### src/rtl/freq_window_capture.sv
// rtl/freq_window_capture.sv - gated rising-edge counter (frequency meter) with result handshake
//
// Counts rising edges of an asynchronous input over a fixed window of
// GATE_CYCLES clock cycles. The result is held with a valid/ready
// handshake.
//
// Parameters
//   GATE_CYCLES  window length in clock cycles (2 .. 2^24)
//   CNT_W        edge counter / result width
//   CONTINUOUS   1: re-arm after every capture, 0: one window per start
//
// Ports
//   clock         system clock, rising edge
//   reset         asynchronous, active-low reset
//   sig_in        measured signal, asynchronous to clock
//   start         single-cycle request to begin one window (ignored unless idle)
//   result_ready  consumer accepts result
//   busy          window in progress or being captured
//   result_valid  result holds an unconsumed measurement
//   result        rising-edge count of the last completed window
//   overflow      last result saturated (qualified by result_valid)
//   dropped       one-cycle pulse: an unconsumed result was overwritten
module freq_window_capture #(
  parameter int GATE_CYCLES = 1000,
  parameter int CNT_W       = 32,
  parameter bit CONTINUOUS  = 1'b0
) (
  input  logic             clock,
  input  logic             reset,
  input  logic             sig_in,
  input  logic             start,
  input  logic             result_ready,
  output logic             busy,
  output logic             result_valid,
  output logic [CNT_W-1:0] result,
  output logic             overflow,
  output logic             dropped
);

  // Gate counter runs 0 .. GATE_CYCLES-1, so $clog2 bits always suffice.
  localparam int GATE_W = (GATE_CYCLES > 2) ? $clog2(GATE_CYCLES) : 1;
  localparam logic [GATE_W-1:0] GATE_LAST = GATE_W'(GATE_CYCLES - 1);

  typedef enum logic [1:0] {
    IDLE    = 2'd0,
    GATE    = 2'd1,
    CAPTURE = 2'd2
  } state_t;

  state_t state;
  state_t state_next;

  logic              sync1;
  logic              sync2;
  logic              sync3;
  logic              rise;
  logic [GATE_W-1:0] gate_cnt;
  logic [CNT_W-1:0]  edge_cnt;
  logic              ovf_acc;
  logic              gate_done;

  // Two-flop synchroniser plus one history flop for edge detection.
  always_ff @(posedge clock or negedge reset) begin
    if (!reset) begin
      sync1 <= 1'b0;
      sync2 <= 1'b0;
      sync3 <= 1'b0;
    end else begin
      sync1 <= sig_in;
      sync2 <= sync1;
      sync3 <= sync2;
    end
  end

  assign rise      = sync2 & ~sync3;
  assign gate_done = (gate_cnt == GATE_LAST);
  assign busy      = (state != IDLE);

  always_ff @(posedge clock or negedge reset) begin
    if (!reset) begin
      state <= IDLE;
    end else begin
      state <= state_next;
    end
  end

  always_comb begin
    state_next = state;
    case (state)
      IDLE: begin
        if (CONTINUOUS || start) begin
          state_next = GATE;
        end
      end
      GATE: begin
        if (gate_done) begin
          state_next = CAPTURE;
        end
      end
      CAPTURE: begin
        state_next = CONTINUOUS ? GATE : IDLE;
      end
      default: begin
        state_next = IDLE;
      end
    endcase
  end

  // Counters are held at zero outside GATE, which guarantees a clean start
  // on every GATE entry. CAPTURE still sees the final values because the
  // clear only lands on the edge that leaves CAPTURE.
  always_ff @(posedge clock or negedge reset) begin
    if (!reset) begin
      gate_cnt <= '0;
      edge_cnt <= '0;
      ovf_acc  <= 1'b0;
    end else if (state != GATE) begin
      gate_cnt <= '0;
      edge_cnt <= '0;
      ovf_acc  <= 1'b0;
    end else begin
      gate_cnt <= gate_cnt + GATE_W'(1);
      if (rise) begin
        if (edge_cnt == {CNT_W{1'b1}}) begin
          ovf_acc <= 1'b1;
        end else begin
          edge_cnt <= edge_cnt + CNT_W'(1);
        end
      end
    end
  end

  // Result holding register. A capture always wins over a handshake in the
  // same cycle, so result_valid stays set with the fresh data. dropped fires
  // only when the old result was neither consumed nor about to be.
  always_ff @(posedge clock or negedge reset) begin
    if (!reset) begin
      result       <= '0;
      overflow     <= 1'b0;
      result_valid <= 1'b0;
      dropped      <= 1'b0;
    end else begin
      dropped <= 1'b0;
      if (state == CAPTURE) begin
        result       <= edge_cnt;
        overflow     <= ovf_acc;
        result_valid <= 1'b1;
        dropped      <= result_valid & ~result_ready;
      end else if (result_valid && result_ready) begin
        result_valid <= 1'b0;
      end
    end
  end

endmodule

### config.mk
export PLATFORM = ihp-sg13g2
export DESIGN_NAME = freq_window_capture
export DESIGN_NICKNAME = d
export VERILOG_FILES = /design/src/rtl/freq_window_capture.sv
export SDC_FILE = /design/constraint.sdc
export NUM_CORES = 1
export LEC_CHECK = 0
export ABC_AREA = 1
export ABC_CLOCK_PERIOD_IN_PS = 2900
export BUFFER_PORTS_ARGS = -buffer_cell sg13g2_buf_2
export CORE_MARGIN = 22
export CORE_UTILIZATION = 40
export DETAILED_ROUTE_END_ITERATION = 8
export MAX_ROUTING_LAYER = Metal4
export PLACE_DENSITY_LB_ADDON = 0.12
export SYNTH_ARGS = -nofsm -noshare
export SYNTH_HDL_FRONTEND = slang
export SYNTH_SLANG_ARGS = --single-unit
### constraint.sdc
create_clock -name clock -period 2.9 [get_ports clock]
set_input_delay 0.145 -clock clock [delete_from_list [all_inputs] [get_ports clock]]
set_output_delay 0.145 -clock clock [all_outputs]
set_load 0.01 [all_outputs]
==> results of run 1 <==
==> area by class of cell <==
cell class | instances | area [µm²] | area share, %
clock inverters | 13 | 70.8 | 0.871
inverters | 49 | 267 | 3.28
repair buffers | 99 | 855 | 10.5
flip-flops and latches | 83 | 4070 | 50.1
multi-input cells | 273 | 2470 | 30.4
clock buffers | 17 | 392 | 4.82
==> worst paths after layout <==
path	startpoint	to	slack [ns]	cells past startpoint
min in group clock	sync1$_DFF_PN0_	sync2$_DFF_PN0_	0.19	0
max in group asynchronous	reset	result[15]$_DFFE_PN0P_	2.15	4
max reg2reg	edge_cnt[1]$_DFFE_PN0P_	edge_cnt[0]$_DFFE_PN0P_	0.19	16
min	reset	sync2$_DFF_PN0_	0.19	2
max	edge_cnt[1]$_DFFE_PN0P_	edge_cnt[0]$_DFFE_PN0P_	0.19	16
min reg2reg	sync1$_DFF_PN0_	sync2$_DFF_PN0_	0.19	0
==> routing by layer <==
metal   up-vias  wire, µm
Metal2     1371      6320
Metal3       41      5430
Metal4        0       146
Metal5        -         0
Metal1     1661         -
==> state kept, by name (all words and copies together) (netlist names) <==
register      flops
result_valid      1
gate_cnt         10
sync2             1
state             2
sync3             1
overflow          1
dropped           1
ovf_acc           1
edge_cnt         32
result           32
sync1             1
==> power breakdown <==
part	switching (mW)	internal, mW
combinational	0.0462	0.0322
clock	0.304	0.429
sequential	0.0175	1.57
==> cells in the final DEF (no fill, tap or decap), types with 3 or more instances in the layout <==
| cell type | n |
|---|---|
| a21oi_1 | 6 |
| and2_1 | 3 |
| buf_1 | 52 |
| buf_2 | 42 |
| buf_8 | 18 |
| dfrbpq_1 | 83 |
| dlygate4sd3_1 | 3 |
| inv_1 | 62 |
| mux2_1 | 5 |
| nand2_1 | 90 |
| nand3_1 | 34 |
| nand4_1 | 23 |
| nor2_1 | 28 |
| nor2b_1 | 3 |
| nor3_1 | 20 |
| nor3_2 | 5 |
| o21ai_1 | 38 |
| xnor2_1 | 14 |
==> stage by stage <==
step	power (mW)	hold slack, ns	area [µm²]
floorplan	1.64	0.177	6990
global placement	1.68	0.185	7560
detailed placement	1.68	0.188	7560
CTS	2.42	0.187	8070
global route	2.48	0.201	8120
finish	2.40	0.191	8120
==> cell families (layout without fill, tap and decap cells) <==
| group | Yosys count | in the layout | share of synthesized area (%) |
|---|---|---|---|
| simple gates | 209 | 209 | 25.2 |
| flops | 83 | 83 | 58.2 |
| xor+xnor | 15 | 15 | 3.11 |
| mux | 5 | 5 | 1.30 |
| compound gates | 44 | 44 | 5.71 |
| buf+inv | 72 | 178 | 6.51 |
==> timing repair <==
action                                  CTS  global route
endpoints found under the setup margin    0            31
setup buffers                             0             6
hold buffers                              3             0
endpoints found under the hold margin     4             0
resized for setup                         0             1
==> results.md, run 1 <==
* Metal2 Use GR at between 10% and 20%
* Routed wire length at 11900 µm
* Sequential cell area fraction in the yosys report at 58.2%
* Tap Cells at 0
* Cells along the critical path: nand3_1 > nor3_2 > nand4_1 > nor3_2 > nand4_1 > buf_2 > nor3_2 > nand4_1 > nor3_2 > nand4_1 > nor3_2 > nand4_1 > buf_1 > buf_1 > nand4_1 > nand2_1
* Vias per cell at between 5 and 6
* Top-area cell type share of the netlist area at slightly below 60%
* N_diodes at 0
* Horiz. Die Dim at 176 µm
* CTS max path bufs at 2
* Register clock-pin slew on the reported worst setup and hold paths at around 0.040 ns
* Failing checks: max-fanout violations
* Cts bufs inserted at 17
* Worst Path Required at about 3.1 ns
* Worst hold path type: in2async
* Layout area overhead at 16.2%
* I/O pin cnt at around 40
* Initial antenna violation count at 0
* Grt Metal4 use at 0%
* Final core utilization at between 40% and 50%
* Vias in the first global route at ~3200
* Gpl congestion at a little under 0.6
* Bufs and invs on worst path at 3
* Drt pass-1 iters at 4
* Distinct cells, synth at 20
* Final hold viol count at 0
* CTS tree: done
* Final Cycle Share at between 90% and 100%
* Final setup margin at between 0.15 and 0.2 ns
* Clock skew at 0.00452 ns
* CP endpoint kind: flop
* Outcome: finished, violations left
* Max-slew headroom at 87.0%
* Slew at the pin with the worst max-slew slack at about 0.32 ns
* Post-Layout Cell Count at 534
* Max VDD drop at between 10 and 15 mV
* Gr usage total at under 10%
* Top FF cell, synth: dfrbpq_1
* Metal3 usage at around 9.0%
* Top cells by count, synth: nand2_1 (91), dfrbpq_1 (83), inv_1 (49)
* Die area at approximately 31000 µm²
* Slowest cell on crit path: dfrbpq_1
* # H-tree levels at 4
* Placed Instances at between 400 and 500
* First-pass GRT wire length at just under 20000 µm
* Clk sinks at 83
* Residual DRC at 0
* Via count at 3073
* Lkg Pwr at 586 nW
* Slew Limit Fails at 0
* Core Rows at 34
* Tmin final at 2.71 ns
* Avg WL per Cell at 22.3 µm
* Crit path top cell by count: nand4_1
* Max FO, Critical Path at 8
* Ranking of synthesized cells by area: dfrbpq_1 (58%), nand2_1 (9.4%), o21ai_1 (4.9%)
* Clk Latency, worst-skew pair at approximately 0.34 ns
* Drt initial violations at roughly 110
* Setup slack at placement at around 0.19 ns
* DPL Wire Length at about 9000 µm
* Die height at approximately 180 µm
* Busiest grt layer: Metal2
* Clk root buf: buf_4
* Post-Syn Nets at around 430
* Fillers at a little over 1000
* Ys Warns at 1
* Final setup fails at 0
* Nets at 528
* Port Buf Inserts at 40
* Data arrival, critical path at approximately 2.9 ns
* Max-fanout violation count at 1
* Core region area at about 17000 µm²
* Setup TNS at 0 ns
* Largest net degree at the start of global routing at 17
* Highest clock rate at roughly 0.37 GHz
* Initial core utilization at 41.2%
* Syn Area/Cell at 16.3 µm²
* Worst Setup Start Kind: flop
* CP peak stage delay at between 0.2 and 0.3 ns
* Post-synthesis register bit count at 83
* Area leader, netlist: dfrbpq_1
* Crit-path leading delay family: simple AND/OR/NAND/NOR gates
* Critical path type: reg2reg
* Layout cell share with drive strength beyond 1 at about an eighth
* GRT Residual Overflow at 0
* Count leader, synth: nand2_1
* Pwr Density at between 200 and 300 nW/µm²
* Cells after Synth at around 430
* Cell Area, Synth at approximately 7000 µm²
* Post-route ant nets at 0
* Max-cap violations at 0
Note: power is estimated with default switching activity, not from simulation.
==> inputs of run 2 (changes only) <==
- CORE_ASPECT_RATIO: unset -> 0.7
==> run 2 against run 1 <==
Compared with the run above: highest routed layer unchanged; clock power up 65%; critical path type unchanged; clock skew up 0.0032 ns; worst hold slack worse by 0.16 ns; the flow still finishes with violations (max-fanout violations); critical endpoint is now edge_cnt[23]$_DFFE_PN0P_.
==> results.md, run 2 (synthesis gave the netlist of run 1 again) <==
* Outcome: finished, violations left
* Failing checks: max-fanout violations
* Layout area overhead at 21.6%
* Max VDD drop at 4.26 mV (-67%)
* Biggest regs: edge_cnt (32), result (32), gate_cnt (10)
* Nets at 534 (+1.1%)
* First-pass GRT wire length at 19600 µm (-0.51%)
* Gr usage total at 7.52% (-0.12 points)
* Post-route ant nets at 0 (unchanged)
* Avg WL per Cell at 22.5 µm (+0.81%)
* Core Rows at 29 (-15%)
* Sw Ratio at 15.1% (-0.21 points)
* Max FO, Critical Path at 6 (-2)
* Die area at 31200 µm² (+0.60%)
* Die height at 155 µm (-12%)
* Largest net degree at the start of global routing at 17 (unchanged)
* Metal3 WL at 5840 µm (+7.7%)
* Drt initial violations at 113 (+4.6%)
* Clk root buf: buf_8
* Vias per cell at 5.73 (-0.50%)
* Layout cell share with drive strength beyond 1 at 14.3% (+1.7 points)
* Commonest non-fill, non-tap cell in the layout: nand2_1
* CTS tree: done
* Data arrival, critical path at 2.85 ns (-0.08 ns)
* Pwr Density at 339 nW/µm² (+15%)
* Gpl congestion at 0.604 (+2.5%)
* Port Buf Inserts at 40 (unchanged)
* Drt pass-1 iters at 4 (unchanged)
* Metal4 wire len at 201 µm (+38%)
* Final Cycle Share at 92.2% (-1.4 points)
* Routed wire length at 12100 µm (+1.9%)
* Lkg Pwr at 594 nW (+1.4%)
* CTS max path bufs at 2 (unchanged)
* Slew at the pin with the worst max-slew slack at 0.384 ns (+0.0591 ns)
* Cts bufs inserted at 17 (unchanged)
* Clock Power Share at 42.0% (+11 points)
* I/O pin cnt at 41 (unchanged)
* Clk Latency, worst-skew pair at 0.30 ns (-0.04 ns)
* CP endpoint kind: flop
* Register clock-pin slew on the reported worst setup and hold paths at 0.03 ns (about the same)
* Critical path type: reg2reg
* Slew Limit Fails at 0 (unchanged)
* Max-cap violations at 0 (unchanged)
* Via count at 3092 (+0.62%)
* Initial antenna violation count at 0 (unchanged)
* Residual DRC at 0 (unchanged)
* Max-slew headroom at 84.7% (-2.4 points)
* Internal Pwr Total at 2.45 mW (+20%)
* Combinational power share at 2.6% (-0.7 points)
* Clock skew at 0.00769 ns (+0.00316 ns)
* Detailed-routing wirelength on Metal2 at 6080 µm (-3.8%)
* DPL Wire Length at 8930 µm (-0.44%)
* Tap Cells at 0 (unchanged)
* Sequential Power Share at 55.3% (-11 points)
* Total design power at 2.88 mW (+20%)
* # H-tree levels at 4 (unchanged)
* Tmin final at 2.67 ns (-0.0412 ns)
* Initial core utilization at 40.4% (-0.82 points)
* Horiz. Die Dim at 202 µm (+15%)
* Switching power at 435 µW (+18%)
* Highest clock rate at 0.374 GHz (+1.5%)
* Final setup fails at 0 (unchanged)
* Max-fanout violation count at 1 (unchanged)
* Final hold viol count at 0 (unchanged)
* Vias in the first global route at 3244 (+1.2%)
* Worst hold path type: in2reg
* GRT Residual Overflow at 0 (unchanged)
* Clk sinks at 83 (unchanged)
* Core region area at 17300 µm² (+2.0%)
* Final core utilization at 49.1% (+1.2 points)
* Worst Path Required at 3.08 ns (-0.04 ns)
* Worst Setup Start Kind: flop
* Most frequent cells in the layout: nand2_1 (90), dfrbpq_1 (80), inv_1 (62)
* N_diodes at 0 (unchanged)
-- run 2: cell types whose count changed in the layout (fill, tap and decap cells not counted) --
cell | previous run | this run
dlygate4sd3_1 | 3 | 2
buf_2 | 42 | 51
buf_4 | 1 | 0
buf_16 | 0 | 16
dfrbpq_2 | 0 | 3
buf_8 | 18 | 1
dfrbpq_1 | 83 | 80
-- run 2: timing repair --
| action | CTS | global route |
|---|---|---|
| setup endpoints to repair | 0 | 33 |
| setup buffers | 0 | 17 |
| hold buffers | 2 | 0 |
| endpoints found under the hold margin | 3 | 0 |
| gates resized for setup | 0 | 13 |
-- run 2: area by class of cell --
class	count	area (µm²)
flip-flops and latches	83	4070
clock buffers	17	749
multi-input cells	273	2470
repair buffers	105	873
clock inverters	13	70.8
fillers	1019	8810
inverters	49	267
-- run 2: per-layer routing --
metal	share of wire, %	global-route usage [%]
Metal5	0	-
Metal2	50	12.2
Metal3	48	9.66
Metal4	1.7	0
-- run 2: worst max-delay path, cell delays in order, from the launching register on --
cell      delay [ns]
dfrbpq_2        0.21
nand3_1         0.13
nor3_2          0.15
nand4_1         0.14
buf_2           0.12
nor3_2          0.13
nand4_1         0.19
nor3_2          0.16
nand4_1         0.13
buf_2           0.11
nor3_2          0.14
nand4_1         0.21
nor3_2          0.15
nand4_1         0.18
nand2_2         0.10
buf_1           0.09
buf_1           0.11
nand3_1         0.08
nand2_1         0.05
-- run 2: stage by stage --
stage / setup slack (ns) / instances / setup TNS [ns] / hold slack (ns) / area (µm²)
after floorplan: 0.476 / 428 / 0 / 0.177 / 6990
after global placement: 0.244 / 492 / 0 / 0.186 / 7510
after detailed placement: 0.121 / 492 / 0 / 0.188 / 7510
after CTS: 0.0397 / 524 / 0 / 0.0186 / 8360
after global routing: -0.0385 / 540 / -0.321 / 0.0175 / 8500
final: 0.227 / 540 / 0 / 0.0287 / 8500
-- run 2: path summary, 6_finish.rpt --
| path | depth (start not counted) | start | slack (ns) | end |
|---|---|---|---|---|
| min in group asynchronous | 1 | reset | 0.10 | result[31]$_DFFE_PN0P_ |
| worst min-delay path | 3 | start | 0.03 | state[0]$_DFFE_PN0P_ |
| max in group asynchronous | 4 | reset | 2.14 | overflow$_DFFE_PN0P_ |
| worst min register to register | 0 | sync1$_DFF_PN0_ | 0.19 | sync2$_DFF_PN0_ |
| worst max register to register | 18 | edge_cnt[0]$_DFFE_PN0P_ | 0.23 | edge_cnt[23]$_DFFE_PN0P_ |
| worst max-delay path | 18 | edge_cnt[0]$_DFFE_PN0P_ | 0.23 | edge_cnt[23]$_DFFE_PN0P_ |
-- run 2: power by group through the flow --
stage | combinational (mW) | clock [mW] | sequential (mW)
after global routing | 0.0861 | 1.29 | 1.60
after detailed placement | 0.0722 | 0 | 1.60
after CTS | 0.0736 | 1.24 | 1.59
after floorplan | 0.0420 | 0 | 1.60
final | 0.0761 | 1.21 | 1.59
after global placement | 0.0714 | 0 | 1.60
==> inputs of run 3 (changes only) <==
- GPL_TIMING_DRIVEN: unset -> 0
- REMOVE_ABC_BUFFERS: unset -> 1
==> run 3 against run 2 <==
Compared with the run above: the flow still finishes with violations (max-fanout violations); wire length increased by 13%; register-to-register slack got worse by 0.02 ns; design area increased by 3.8%; setup slack got worse by 0.020 ns; largest power group unchanged; sequential cell count unchanged.
==> results.md, run 3 (synthesis gave the netlist of run 1 again) <==
* Outcome: finished, violations left
* Failing checks: max-fanout violations
* Final setup margin at 0.207 ns (-0.0197 ns)
* Cts bufs inserted at 17 (unchanged)
* Switching power at 445 µW (+2.2%)
* I/O pin cnt at 41 (unchanged)
* Placed Instances at 493 (+0.20%)
* N_diodes at 0 (unchanged)
* Biggest regs: edge_cnt (32), result (32), gate_cnt (10)
* Clk root buf: buf_8
* GRT Residual Overflow at 0 (unchanged)
* First-pass GRT wire length at 22000 µm (+12%)
* Highest clock rate at 0.371 GHz (-0.73%)
* Clock skew at 0.00453 ns (-0.00316 ns)
* WHS at 0.0255 ns (-0.00319 ns)
* # H-tree levels at 4 (unchanged)
* Worst Setup Start Kind: flop
* DPL Wire Length at 9640 µm (+8.0%)
* Max-fanout violation count at 1 (unchanged)
* Core region area at 17300 µm² (unchanged)
* DP Area at 7510 µm² (about the same)
* Worst hold path type: in2reg
* Reg area at 4070 µm² (unchanged)
* Tap Cells at 0 (unchanged)
* Layout area overhead at 26.3%
* Avg WL per Cell at 24.2 µm (+7.8%)
* CTS tree: done
* Post-route cell area at 8830 µm² (+3.8%)
* Sw Ratio at 15.3% (+0.23 points)
* Data arrival, critical path at 2.87 ns (+0.02 ns)
* Final setup fails at 0 (unchanged)
* Max FO, Critical Path at 8 (+2)
* Max-cap violations at 0 (unchanged)
* Post-Layout Cell Count at 566 (+4.8%)
* Slew at the pin with the worst max-slew slack at 0.259 ns (-0.125 ns)
* Die area at 31200 µm² (unchanged)
* Slowest cell on crit path: dfrbpq_2
* Internal Pwr Total at 2.46 mW (+0.42%)
* Commonest non-fill, non-tap cell in the layout: nand2_1
* Lkg Pwr at 583 nW (-1.9%)
* Drt initial violations at 148 (+31%)
* Residual DRC at 0 (unchanged)
* Core Rows at 29 (unchanged)
* Clk sinks at 83 (unchanged)
* Vias in the first global route at 3426 (+5.6%)
* Initial antenna violation count at 0 (unchanged)
* Max VDD drop at 3.79 mV (-11%)
* Sequential Power Share at 54.8% (-0.5 points)
* Nets at 560 (+4.9%)
* Max-slew headroom at 89.7% (+5.0 points)
* Clock Power Share at 42.0% (about the same)
* Critical path type: reg2reg
* CP peak stage delay at 0.20 ns (about the same)
* Post-route ant nets at 0 (unchanged)
* Gr usage total at 8.50% (+0.98 points)
* Horiz. Die Dim at 202 µm (unchanged)
* CP endpoint kind: flop
* Pwr Density at 328 nW/µm² (-3.0%)
* Drt pass-1 iters at 4 (unchanged)
* Cells along the critical path: nand3_1 > nor3_2 > nand4_1 > nor3_2 > nand4_1 > buf_2 > nor3_2 > buf_1 > nand4_1 > buf_4 > nor3_2 > nand4_1 > buf_2 > nor3_2 > nand4_1 > buf_2 > buf_8 > nand2_2 > buf_8 > buf_16 > nand2_2 > buf_8 > nand2_2 > nand2_2
* Fillers at 988 (-3.0%)
* Clk Latency, worst-skew pair at 0.30 ns (about the same)
* Register clock-pin slew on the reported worst setup and hold paths at 0.03 ns (about the same)
* Die height at 155 µm (unchanged)
* Final Cycle Share at 92.9% (+0.68 points)
* Routed wire length at 13700 µm (+13%)
* Multi-input combinational cell area at 2500 µm² (+1.0%)
* Unrepaired setup endpoints after global routing: true
* Slew Limit Fails at 0 (unchanged)
* Vias per cell at 5.75 (+0.47%)
* Total design power at 2.90 mW (+0.69%)
* Via count at 3256 (+5.3%)
* Port Buf Inserts at 40 (unchanged)
* Most frequent cells in the layout: nand2_1 (83), dfrbpq_1 (80), buf_1 (77)
* CTS max path bufs at 2 (unchanged)
* Tmin final at 2.69 ns (+0.0197 ns)
* Crit-path leading delay family: simple AND/OR/NAND/NOR gates
* Initial core utilization at 40.4% (unchanged)
* Combinational power share at 3.3% (+0.7 points)
* Worst Path Required at 3.08 ns (about the same)
* Layout cell share with drive strength beyond 1 at 15.0% (+0.76 points)
* Bufs and invs on worst path at 9 (+5)
* Setup slack at placement at -1.31 ns (-1.44 ns)
* Final hold viol count at 0 (unchanged)
* Largest net degree at the start of global routing at 17 (unchanged)
* Gpl congestion at 0.611 (+1.2%)
-- run 3: cell count changes in the layout (fill, tap and decap cells not counted), sizes merged --
cell  previous run  this run
buf            120       146
-- run 3: power by group through the flow --
stage	registers, mW	logic, mW	clock network [mW]
after floorplan	1.60	0.0396	0
after global placement	1.61	0.0638	0
after detailed placement	1.60	0.0736	0
after CTS	1.59	0.0868	1.24
after global routing	1.59	0.106	1.28
final	1.59	0.0945	1.22
-- run 3: final cells by class --
class / count / area share (%)
clock inverter: 13 / 0.801
timing repair buffer: 131 / 13.3
clock buffer: 17 / 8.49
multi-input combinational: 273 / 28.3
inverter: 49 / 3.02
sequential: 83 / 46.1
-- run 3: worst paths after layout --
kind | from | to | slack (ns) | depth (start not counted)
min | start | state[0]$_DFFE_PN0P_ | 0.03 | 3
min reg2reg | sync1$_DFF_PN0_ | sync2$_DFF_PN0_ | 0.19 | 0
min in group asynchronous | reset | result[7]$_DFFE_PN0P_ | 0.19 | 2
max | edge_cnt[2]$_DFFE_PN0P_ | edge_cnt[19]$_DFFE_PN0P_ | 0.21 | 24
max in group asynchronous | reset | gate_cnt[3]$_DFF_PN0_ | 2.13 | 4
max reg2reg | edge_cnt[2]$_DFFE_PN0P_ | edge_cnt[19]$_DFFE_PN0P_ | 0.21 | 24
-- run 3: what timing repair did --
action | 4_1_cts | 5_1_grt
gates resized for setup | 18 | 13
hold buffers | 2 | 0
endpoints found under the setup margin | 33 | 30
pin swaps | 11 | 11
setup buffers | 36 | 12
hold endpoints to repair | 3 | 0
-- run 3: worst register-to-register path: cells and delay by family, from the launching register on --
kind	cells	stage delay [ns]
and+or+nand+nor	15	1.48
buffers and inverters	9	0.90
DFF	1	0.20
-- run 3: per-stage QoR --
step	utilization [%]	TNS, ns
global route	51.0	-0.407
detailed placement	43.4	-30.26
floorplan	-	-15.11
finish	51.0	0
global placement	41.4	-70.61
CTS	50.3	0
-- run 3: layer usage --
metal,wire length (µm),GRT usage (%),vias to the layer above,share of wire [%]
Metal3,6270,10.3,47,46
Metal5,0,-,-,0
Metal2,7220,14.6,1472,53
Metal1,-,-,1737,-
Metal4,212,0,0,1.5
